### config.mk
export PLATFORM = ihp-sg13g2
export DESIGN_NAME = sdram_cmd_monitor
export DESIGN_NICKNAME = d
export VERILOG_FILES = /design/src/rtl/sdram_mon_pkg.sv /design/src/rtl/sdram_bank_timer.sv /design/src/rtl/sdram_cmd_monitor.sv
export SDC_FILE = /design/constraint.sdc
export NUM_CORES = 1
export LEC_CHECK = 0
export ABC_AREA = 1
export BUFFER_PORTS_ARGS = -buffer_cell sg13g2_buf_2
export CAP_MARGIN = 20
export CORE_MARGIN = 24
export CORE_UTILIZATION = 25
export DETAILED_ROUTE_END_ITERATION = 6
export GPL_ROUTABILITY_DRIVEN = 1
export PLACE_DENSITY_LB_ADDON = 0.1
export SLEW_MARGIN = 25
export SYNTH_ARGS = -nofsm -noshare
export SYNTH_HDL_FRONTEND = slang
export SYNTH_SLANG_ARGS = --single-unit
### constraint.sdc
create_clock -name sdram_clk -period 1.7 [get_ports sdram_clk]
set_input_delay 0.17 -clock sdram_clk [delete_from_list [all_inputs] [get_ports sdram_clk]]
set_output_delay 0.17 -clock sdram_clk [all_outputs]
set_load 0.005 [all_outputs]
### src/rtl/sdram_mon_pkg.sv
// Shared types for the SDRAM command-bus monitor: command/state encodings,
// error bit positions and the command decoder.
package sdram_mon_pkg;

    // Encoding equals {ras_n, cas_n, we_n} so decode is a plain cast.
    typedef enum logic [2:0] {
        CMD_MRS  = 3'b000,
        CMD_AREF = 3'b001,
        CMD_PRE  = 3'b010,
        CMD_ACT  = 3'b011,
        CMD_WR   = 3'b100,
        CMD_RD   = 3'b101,
        CMD_BST  = 3'b110,
        CMD_NOP  = 3'b111
    } sdram_cmd_e;

    typedef enum logic [2:0] {
        ST_IDLE,
        ST_PWRUP,
        ST_WAIT_PRE,
        ST_INIT_AREF,
        ST_WAIT_MRS,
        ST_RUN,
        ST_FAIL
    } mon_state_e;

    localparam int ERR_W               = 8;
    localparam int ERR_INIT_SEQ        = 0;
    localparam int ERR_RFSH_LATE       = 1;
    localparam int ERR_TRCAR           = 2;
    localparam int ERR_TRP             = 3;
    localparam int ERR_TRCD            = 4;
    localparam int ERR_CAS_LAT         = 5;
    localparam int ERR_CMD_BEFORE_INIT = 6;
    localparam int ERR_BAD_CAS_CFG     = 7;

    // Deselected (INHIBIT) is treated exactly like NOP.
    function automatic sdram_cmd_e decode_cmd(input logic cs_n, input logic ras_n,
                                              input logic cas_n, input logic we_n);
        if (cs_n)
            return CMD_NOP;
        return sdram_cmd_e'({ras_n, cas_n, we_n});
    endfunction

endpackage

### src/rtl/sdram_bank_timer.sv
// One bank's tRP and tRCD down-counters; busy while a counter is non-zero,
// so a command exactly T_RP / T_RCD cycles after its trigger is legal.
module sdram_bank_timer #(
    parameter int T_RP  = 2,
    parameter int T_RCD = 2,
    parameter int CNT_W = 16
) (
    input  logic clk,
    input  logic srst,
    input  logic pre_hit,
    input  logic act_hit,
    output logic trp_busy,
    output logic trcd_busy
);

    localparam logic [CNT_W-1:0] TRP_LOAD  = CNT_W'((T_RP  > 0) ? T_RP  - 1 : 0);
    localparam logic [CNT_W-1:0] TRCD_LOAD = CNT_W'((T_RCD > 0) ? T_RCD - 1 : 0);
    localparam logic [CNT_W-1:0] ONE       = CNT_W'(1);

    logic [CNT_W-1:0] trp_cnt_reg;
    logic [CNT_W-1:0] trcd_cnt_reg;

    always_ff @(posedge clk) begin
        if (srst) begin
            trp_cnt_reg  <= '0;
            trcd_cnt_reg <= '0;
        end else begin
            if (pre_hit)
                trp_cnt_reg <= TRP_LOAD;
            else if (trp_cnt_reg != '0)
                trp_cnt_reg <= trp_cnt_reg - ONE;

            if (act_hit)
                trcd_cnt_reg <= TRCD_LOAD;
            else if (trcd_cnt_reg != '0)
                trcd_cnt_reg <= trcd_cnt_reg - ONE;
        end
    end

    assign trp_busy  = (trp_cnt_reg  != '0);
    assign trcd_busy = (trcd_cnt_reg != '0);

endmodule

### src/rtl/sdram_cmd_monitor.sv
// SDRAM command-bus protocol monitor: init sequence, refresh interval, tRCAR,
// per-bank tRP/tRCD and CAS-latency read alignment, with sticky error reporting.
module sdram_cmd_monitor
    import sdram_mon_pkg::*;
#(
    parameter int NUM_BANKS  = 4,
    parameter int T_INIT_NOP = 10000,
    parameter int INIT_AREF  = 2,
    parameter int T_RCAR     = 7,
    parameter int T_RP       = 2,
    parameter int T_RCD      = 2,
    parameter int T_RFSH_MAX = 256,
    parameter int CNT_W      = 16,
    parameter int ERR_CNT_W  = 8,
    localparam int BA_W      = (NUM_BANKS > 1) ? $clog2(NUM_BANKS) : 1
) (
    input  logic                 sdram_clk,
    input  logic                 sdram_rst_i,
    input  logic                 sdram_en,
    input  logic                 sdram_cs_n,
    input  logic                 sdram_ras_n,
    input  logic                 sdram_cas_n,
    input  logic                 sdram_we_n,
    input  logic [BA_W-1:0]      sdram_ba,
    input  logic                 sdram_a10,
    input  logic [2:0]           cfg_cas_lat,
    input  logic                 rd_valid,
    input  logic                 err_clr,
    output logic                 init_done,
    output logic [7:0]           err_flags,
    output logic                 err_pulse,
    output logic [ERR_CNT_W-1:0] err_cnt
);

    localparam int AREF_W = (INIT_AREF > 1) ? $clog2(INIT_AREF + 1) : 1;
    localparam logic [CNT_W-1:0]  INIT_LAST = CNT_W'(T_INIT_NOP - 1);
    localparam logic [CNT_W-1:0]  RFSH_LAST = CNT_W'(T_RFSH_MAX - 1);
    localparam logic [CNT_W-1:0]  RFSH_SAT  = CNT_W'(T_RFSH_MAX);
    localparam logic [CNT_W-1:0]  RCAR_LOAD = CNT_W'((T_RCAR > 0) ? T_RCAR - 1 : 0);
    localparam logic [CNT_W-1:0]  ONE       = CNT_W'(1);
    localparam logic [AREF_W-1:0] AREF_LAST = AREF_W'(INIT_AREF - 1);

    // Input capture stage: every check works on the registered bus.
    sdram_cmd_e cmd_reg;
    logic [BA_W-1:0] ba_reg;
    logic a10_reg;
    logic en_reg;
    logic rd_valid_reg;
    logic [2:0] cas_lat_reg;

    always_ff @(posedge sdram_clk) begin
        if (sdram_rst_i) begin
            cmd_reg      <= CMD_NOP;
            ba_reg       <= '0;
            a10_reg      <= 1'b0;
            en_reg       <= 1'b0;
            rd_valid_reg <= 1'b0;
            cas_lat_reg  <= 3'd0;
        end else begin
            cmd_reg      <= decode_cmd(sdram_cs_n, sdram_ras_n, sdram_cas_n, sdram_we_n);
            ba_reg       <= sdram_ba;
            a10_reg      <= sdram_a10;
            en_reg       <= sdram_en;
            rd_valid_reg <= rd_valid;
            cas_lat_reg  <= cfg_cas_lat;
        end
    end

    mon_state_e state_reg;
    logic [CNT_W-1:0] init_cnt_reg;
    logic [AREF_W-1:0] aref_cnt_reg;
    logic [CNT_W-1:0] rfsh_cnt_reg;
    logic [CNT_W-1:0] rcar_cnt_reg;
    logic [3:0] rd_pipe_reg;
    logic [3:0] rd_pipe_next;

    logic is_nop, is_arw, in_init, run_active, cl_ok, init_bad;
    logic [ERR_W-1:0] err_next;
    logic [NUM_BANKS-1:0] trp_busy;
    logic [NUM_BANKS-1:0] trcd_busy;

    genvar gi;
    generate
        for (gi = 0; gi < NUM_BANKS; gi++) begin : g_bank
            sdram_bank_timer #(
                .T_RP  (T_RP),
                .T_RCD (T_RCD),
                .CNT_W (CNT_W)
            ) u_bank_timer (
                .clk       (sdram_clk),
                .srst      (sdram_rst_i),
                .pre_hit   ((cmd_reg == CMD_PRE) && (a10_reg || (ba_reg == BA_W'(gi)))),
                .act_hit   ((cmd_reg == CMD_ACT) && (ba_reg == BA_W'(gi))),
                .trp_busy  (trp_busy[gi]),
                .trcd_busy (trcd_busy[gi])
            );
        end
    endgenerate

    always_comb begin
        is_nop     = (cmd_reg == CMD_NOP);
        is_arw     = (cmd_reg == CMD_ACT) || (cmd_reg == CMD_RD) || (cmd_reg == CMD_WR);
        in_init    = (state_reg == ST_PWRUP) || (state_reg == ST_WAIT_PRE) ||
                     (state_reg == ST_INIT_AREF) || (state_reg == ST_WAIT_MRS);
        run_active = en_reg && (state_reg == ST_RUN);
        cl_ok      = (cas_lat_reg == 3'd2) || (cas_lat_reg == 3'd3);

        init_bad = 1'b0;
        if (en_reg && in_init && !is_nop) begin
            case (state_reg)
                ST_WAIT_PRE:  init_bad = !((cmd_reg == CMD_PRE) && a10_reg);
                ST_INIT_AREF: init_bad = (cmd_reg != CMD_AREF);
                ST_WAIT_MRS:  init_bad = (cmd_reg != CMD_MRS);
                default:      init_bad = 1'b1;
            endcase
        end

        // Slot k of the pipe holds "rd_valid expected k cycles from now".
        rd_pipe_next = rd_pipe_reg >> 1;
        if ((cmd_reg == CMD_RD) && cl_ok)
            rd_pipe_next[cas_lat_reg[1:0] - 2'd1] = 1'b1;

        err_next = '0;
        err_next[ERR_INIT_SEQ]        = init_bad && !is_arw;
        err_next[ERR_RFSH_LATE]       = run_active && (cmd_reg != CMD_AREF) &&
                                        (rfsh_cnt_reg == RFSH_LAST);
        err_next[ERR_TRCAR]           = !is_nop && (rcar_cnt_reg != '0);
        err_next[ERR_TRP]             = (cmd_reg == CMD_ACT) && trp_busy[ba_reg];
        err_next[ERR_TRCD]            = ((cmd_reg == CMD_RD) || (cmd_reg == CMD_WR)) &&
                                        trcd_busy[ba_reg];
        err_next[ERR_CAS_LAT]         = (rd_valid_reg != rd_pipe_reg[0]);
        err_next[ERR_CMD_BEFORE_INIT] = en_reg && (state_reg != ST_RUN) && is_arw;
        err_next[ERR_BAD_CAS_CFG]     = run_active && !cl_ok;
    end

    always_ff @(posedge sdram_clk) begin
        if (sdram_rst_i) begin
            state_reg    <= ST_IDLE;
            init_cnt_reg <= '0;
            aref_cnt_reg <= '0;
            rfsh_cnt_reg <= '0;
            init_done    <= 1'b0;
        end else if (!en_reg) begin
            state_reg <= ST_IDLE;
            init_done <= 1'b0;
        end else begin
            case (state_reg)
                ST_IDLE: begin
                    init_cnt_reg <= '0;
                    state_reg    <= is_arw ? ST_FAIL : ST_PWRUP;
                end
                ST_PWRUP: begin
                    if (init_bad)
                        state_reg <= ST_FAIL;
                    else if (init_cnt_reg == INIT_LAST)
                        state_reg <= ST_WAIT_PRE;
                    else
                        init_cnt_reg <= init_cnt_reg + ONE;
                end
                ST_WAIT_PRE: begin
                    aref_cnt_reg <= '0;
                    if (init_bad)
                        state_reg <= ST_FAIL;
                    else if (!is_nop)
                        state_reg <= ST_INIT_AREF;
                end
                ST_INIT_AREF: begin
                    if (init_bad)
                        state_reg <= ST_FAIL;
                    else if (cmd_reg == CMD_AREF) begin
                        if (aref_cnt_reg == AREF_LAST)
                            state_reg <= ST_WAIT_MRS;
                        else
                            aref_cnt_reg <= aref_cnt_reg + AREF_W'(1);
                    end
                end
                ST_WAIT_MRS: begin
                    rfsh_cnt_reg <= '0;
                    if (init_bad)
                        state_reg <= ST_FAIL;
                    else if (cmd_reg == CMD_MRS) begin
                        state_reg <= ST_RUN;
                        init_done <= 1'b1;
                    end
                end
                ST_RUN: begin
                    // Saturates one past the limit so the late flag fires only once.
                    if (cmd_reg == CMD_AREF)
                        rfsh_cnt_reg <= '0;
                    else if (rfsh_cnt_reg != RFSH_SAT)
                        rfsh_cnt_reg <= rfsh_cnt_reg + ONE;
                end
                default: state_reg <= ST_FAIL;
            endcase
        end
    end

    always_ff @(posedge sdram_clk) begin
        if (sdram_rst_i) begin
            rcar_cnt_reg <= '0;
            rd_pipe_reg  <= '0;
        end else begin
            if (cmd_reg == CMD_AREF)
                rcar_cnt_reg <= RCAR_LOAD;
            else if (rcar_cnt_reg != '0)
                rcar_cnt_reg <= rcar_cnt_reg - ONE;
            rd_pipe_reg <= rd_pipe_next;
        end
    end

    always_ff @(posedge sdram_clk) begin
        if (sdram_rst_i) begin
            err_flags <= '0;
            err_pulse <= 1'b0;
            err_cnt   <= '0;
        end else begin
            err_pulse <= |err_next;
            if (err_clr) begin
                err_flags <= err_next;
                err_cnt   <= (|err_next) ? ERR_CNT_W'(1) : '0;
            end else begin
                err_flags <= err_flags | err_next;
                if ((|err_next) && (err_cnt != '1))
                    err_cnt <= err_cnt + ERR_CNT_W'(1);
            end
        end
    end

endmodule

Word-level counts from Yosys, hierarchy flattened:

Index checks and enable logic that the tools add are counted.

* bits in registers: 214
* bits in latches: 0
* bits in writable memories: 0
* ROM bits: 0
* input bits: 15
* output and inout port bits: 18
* logic and storage cells: 230
* memories: 0

* add/sub/neg operators: 14
* $mul: 0
* div/mod/pow operators: 0
* $lt $le $gt $ge: 3
* equal/unequal tests: 35
* shift-type cells: 0
* multiplexer cells: 56
* bitwise operators: 6
* reduce and logical (&&, ||, !) cells: 82

Operators with widths (number)
* $reduce_bool 16->1: 9
* $sub 16x1->16 const B: 9
* $mux 16: 4
* $pmux 16 s2: 2
* $mux 3: 15
* $add 16x1->16 const B: 2
* $reduce_bool 2->1: 13
* $logic_and 1x1->1: 24
* $mux 8: 3
* $mux 1: 23
* $reduce_or 2->1: 11
* $eq 3x2->1 const B: 6
* $pmux 3 s6: 1
* $eq 16x14->1 const B: 1
* $eq 16x8->1 const B: 1
* $ne 16x9->1 const B: 1
* $eq 3x3->1 const B: 5
* $ne 3x2->1 const B: 4
* $logic_or 1x1->1: 11
* $add 8x1->8 const B: 1
* $ne 2x2->1 const B: 4
* $ne 8x8->1 const B: 1
* $or 8x8->8: 1
* $reduce_or 8->1: 1
* 26 further kinds: 43

Longest topological paths before layout:

* word-level depth: 12
* gate-level depth with buffers: 16
* gate-level depth less buffers: 16

Hierarchy:

Synthesis repeated with hierarchy kept, for this count alone.

* cells, all modules: 1177
* area total of the unflattened synthesis: 19379.4 µm²

By module, submodules not included
* sdram_bank_timer: times used 4, cells each 156, area each 2796.0 µm², seq. area each 1567.6 µm²
* sdram_cmd_monitor: times used 1, cells each 553, area each 8195.5 µm², seq. area each 4213.0 µm²

Worst setup path after synthesis:

No wires, ideal clock.

* kind: reg2reg
* start: register g_bank[0].u_bank_timer.trcd_cnt_reg[0]
* end: register err_cnt[1]
* setup time: 119 ps
* arrival: 1423 ps
* data required time: 1581 ps
* path slack: 158 ps
* cell stages (with the launch flop): 16
* buffers on the path: 1
* clock period less this slack: 1542 ps
* path through: dfrbpq_1 > nor2_2 > nand3_1 > nor3_2 > nand3_1 > nor3_2 > buf_8 > nor2_2 > nor2_2 > nand2_2 > nand2_2 > nand2_2 > nand2_2 > nand2_2 > nor2_1 > nor2_1

* cells in the longest elaborated chain, start to end: 7

RTL lines
* start: declaration: line sdram_bank_timer.sv:21 `logic [CNT_W-1:0] trcd_cnt_reg;`
* start signal: assignment: line sdram_bank_timer.sv:36 `trcd_cnt_reg <= trcd_cnt_reg - ONE;`
* $reduce_bool 16->1: line sdram_bank_timer.sv:41 `assign trcd_busy = (trcd_cnt_reg != '0);`
* $bmux 1 s2: line sdram_cmd_monitor.sv:130 `trcd_busy[ba_reg];`
* $mux 1 (implied by the code): line sdram_cmd_monitor.sv:130
* $logic_and 1x1->1: line sdram_cmd_monitor.sv:129 `err_next[ERR_TRCD] = ((cmd_reg == CMD_RD) || (cmd_reg == CMD_WR)) &&`
* $reduce_or 8->1: line sdram_cmd_monitor.sv:223 `if ((|err_next) && (err_cnt != '1))`
* $logic_and 1x1->1: line sdram_cmd_monitor.sv:223
* $reduce_bool 2->1 (no line)
* end signal: assignment: line sdram_cmd_monitor.sv:220 `err_cnt <= (|err_next) ? ERR_CNT_W'(1) : '0;`
* end signal: assignment: line sdram_cmd_monitor.sv:224 `err_cnt <= err_cnt + ERR_CNT_W'(1);`
* end: declaration: line sdram_cmd_monitor.sv:32 `output logic [ERR_CNT_W-1:0] err_cnt`

Every way passes these cells. The select of a mux whose other input is x is not followed.
A chain may end at the register's enable or synchronous reset.

Final worst setup path:

* start: register cmd_reg[0]
* end: register state_reg[0]

* cells in the longest elaborated chain, start to end: 7
* elaborated cells on any way between the ends: 29
* those cells by class: 12 x eq/ne; 8 x mux; 9 x reduce/logical

RTL lines
* start: declaration: line sdram_cmd_monitor.sv:44 `sdram_cmd_e cmd_reg;`
* start signal: assignment: line sdram_cmd_monitor.sv:60 `cmd_reg <= decode_cmd(sdram_cs_n, sdram_ras_n, sdram_cas_n, sdram_we_n);`
* $eq 3x2->1: line sdram_cmd_monitor.sv:111 `ST_WAIT_PRE: init_bad = !((cmd_reg == CMD_PRE) && a10_reg);`
* $logic_and 1x1->1: line sdram_cmd_monitor.sv:111
* $logic_not 1->1: line sdram_cmd_monitor.sv:111
* $pmux 1 s3: line sdram_cmd_monitor.sv:110 `case (state_reg)`
* $mux 1: line sdram_cmd_monitor.sv:109 `if (en_reg && in_init && !is_nop) begin`
* $ne 3x2->1 (no line), or another cell as far along
* $reduce_and 6->1 (no line) or $pmux 3 s6 (tied branches)
* end signal: assignment: line sdram_cmd_monitor.sv:150 `state_reg <= is_arw ? ST_FAIL : ST_PWRUP;`
* end: declaration: line sdram_cmd_monitor.sv:69 `mon_state_e state_reg;`

Parallel ways exist; a longest one is shown, timed or not.

==> impl_metrics.json <==
{
  "die_w_um": 325,
  "synth_most_common_cell": "dfrbpq_1",
  "min_period_ps": 1580,
  "r2r_end": "state_reg[0]",
  "fmax_mhz": 634,
  "drv_fanout": 0,
  "core_sq_mm": 0.0752,
  "syn_inst": 1282,
  "metal3_length_mm": 14.8,
  "wl_metal2_mm": 17.4,
  "end_kind": "flop",
  "worstMarginPinSlew_ps": 294,
  "routed.top_layer": "Metal4",
  "grt_antenna_before_repair": 0,
  "arrival_ps": 1760,
  "crit_path_start_kind": "flop",
  "vias_per_cell": 5.11,
  "numClockSinks": 214,
  "synthTopCellsByArea": "dfrbpq_1 (55%), nand2_1 (7.2%), a21oi_1 (7.1%)",
  "fin_skew_ps": 9.92,
  "post-dp-hpwl_mm": 24.8,
  "rsz0062_at_grt": "true",
  "drc": 0,
  "ios": 33,
  "final_design_area_no_fill_sq_mm": 0.0233,
  "clock_latency_ps": 310,
  "setup_viol": 0,
  "cp_max_fo": 5,
  "row_count": 72,
  "drive_gt1_share_pct": 8.12,
  "seq_area_frac_synth_pct": 54.8,
  "path_clk_slew_ps": 30,
  "h-tree-depth": 2,
  "final.fill_count": 5167,
  "synth_cell_types": 29,
  "dpl_cell_area_sq_mm": 0.0215,
  "nets": 1665,
  "synth_top_area_cell": "dfrbpq_1",
  "ys_ff_latch": 214,
  "gp_congestion": 0.466,
  "postSynthAreaPerCell_sq_um": 14.9,
  "die_y_um": 325,
  "vias": 8429,
  "r2r_cells": 12,
  "grt_pass1_vias": 8965,
  "clockBufferDepth": 3,
  "netlist_area_sq_mm": 0.0191,
  "power_mw": 16.2,
  "r2r_start": "cmd_reg[0]",
  "drv_slew": 0,
  "numPortBuffers": 32,
  "synth_top_area_share_pct": 54.8,
  "worstPathRequired_ps": 1890,
  "antenna_cells": 0,
  "min_from": "sdram_a10",
  "start_util_pct": 25.4,
  "seqCellArea_sq_mm": 0.0105,
  "tns_ps": 0,
  "ir_drop_mv": 12.8,
  "grt_overflow": 0,
  "nWellTaps": 0,
  "ys_warn_count": 1,
  "p_per_area_mw_per_mm2": 697,
  "wirelength_mm": 32.5,
  "regToRegSetupSlack_ps": 120,
  "die-area_sq_mm": 0.105,
  "syn_to_final_growth_pct": 21.7,
  "leakage_nw": 3300,
  "dp_cells": 1589,
  "hold_depth": 2,
  "hold_viol": 0,
  "period_share_pct": 92.8,
  "slew_headroom_pct": 88.3,
  "cap_viol_max_count": 0,
  "cts_tree": "done",
  "synthTopCellsByCount": "dfrbpq_1 (214), inv_1 (199), nand2_1 (191)",
  "antenna_left": 0,
  "drtPass1Iterations": 6,
  "drt-initial-drc-count": 290,
  "wire_per_inst_um": 19.7,
  "cts-buffers-inserted": 32,
  "whs_endpoint": "a10_reg",
  "multi_input_area_sq_mm": 0.00747,
  "status": "finished clean",
  "finalNonFillerCells": 1650,
  "grt_use_total_pct": 4.07,
  "wl_metal4_um": 318,
  "crit_type": "reg2reg",
  "grt_max_degree": 9,
  "root_buffer": "buf_8",
  "grt_pass1_wl_mm": 53.2,
  "synth_ff_type": "dfrbpq_1",
  "hold_class": "in2reg",
  "hold_slack_ps": 32.8
}
what timing repair did:
action | 4_1_cts | 5_1_grt
setup buffers | 7 | 13
endpoints found under the setup margin | 6 | 36
resized for setup | 1 | 35
hold buffers | 7 | 2
pin swaps | 2 | 20
endpoints found under the hold margin | 7 | 2
cloned | 0 | 0
worst max-delay path by stage:
stage / startpoint / end / cells after the start
final: cmd_reg[0] / state_reg[0] / 12
after global routing: g_bank[3].u_bank_timer.trp_cnt_reg[6] / err_cnt[3] / 14
after CTS: rcar_cnt_reg[6] / err_cnt[5] / 14
after detailed placement: g_bank[3].u_bank_timer.trp_cnt_reg[12] / err_cnt[5] / 14
after global placement: g_bank[3].u_bank_timer.trp_cnt_reg[9] / err_cnt[2] / 14
after floorplan: g_bank[0].u_bank_timer.trcd_cnt_reg[0] / err_cnt[1] / 15
report_power, final:
| part | internal [mW] | switching, mW |
|---|---|---|
| registers | 8.23 | 0.400 |
| logic | 1.44 | 2.04 |
| clock network | 2.60 | 1.51 |
area by class of cell:
type	count	share of cell area (%)
flip-flops and latches	214	45.0
multi-input cells	841	32.1
tie cells	215	6.70
clock buffers	33	5.96
repair buffers	146	5.46
inverters	200	4.73
clock inverters	1	0.0312
metal layers:
| metal | global-route usage (%) | up-vias |
|---|---|---|
| Metal5 | 0 | - |
| Metal4 | 0 | 0 |
| Metal3 | 7.10 | 49 |
| Metal2 | 9.38 | 3546 |
| Metal1 | - | 4834 |
layout by cell type (no fill, tap or decap), types with 9 or more instances in the layout:
master           n
tiehi          214
dfrbpq_1       212
inv_1          193
nand2_1        189
nor2_1         162
a21oi_1        147
buf_1           92
nor3_1          73
nand3_1         46
buf_2           41
nand2b_1        34
nor2b_1         29
o21ai_1         28
buf_16          28
nand4_1         22
nor2_2          20
nand3b_1        20
nor3_2          14
a221oi_1        13
xnor2_1         12
dlygate4sd3_1    9
through the flow:
stage               worst slack (ps)  util, %
floorplan                        158        -
global placement                4.24     28.5
detailed placement             -19.2     28.5
CTS                             36.5     30.6
global route                   -91.8     30.9
finish                           123     30.9
worst max-delay path, stage by stage, from the launching register on:
cell,delay [ps]
dfrbpq_1,190
inv_1,100
nor3_2,160
nor2_1,90
a21oi_1,100
nand2_1,90
and2_1,110
nand2_1,70
o21ai_1,70
o21ai_1,230
buf_1,130
nor2_1,30
nor2_1,60
cells by family after synthesis:
| group | after synthesis | synth area share, % |
|---|---|---|
| DFF | 214 | 54.8 |
| and+or+nand+nor | 632 | 27.6 |
| xor gates and xnor gates | 18 | 1.37 |
| AOI/OAI and AO/OA | 191 | 9.45 |
| other | 2 | 0.0759 |
| buffers and inverters | 225 | 6.74 |
Power figures use the tool's default switching activity.
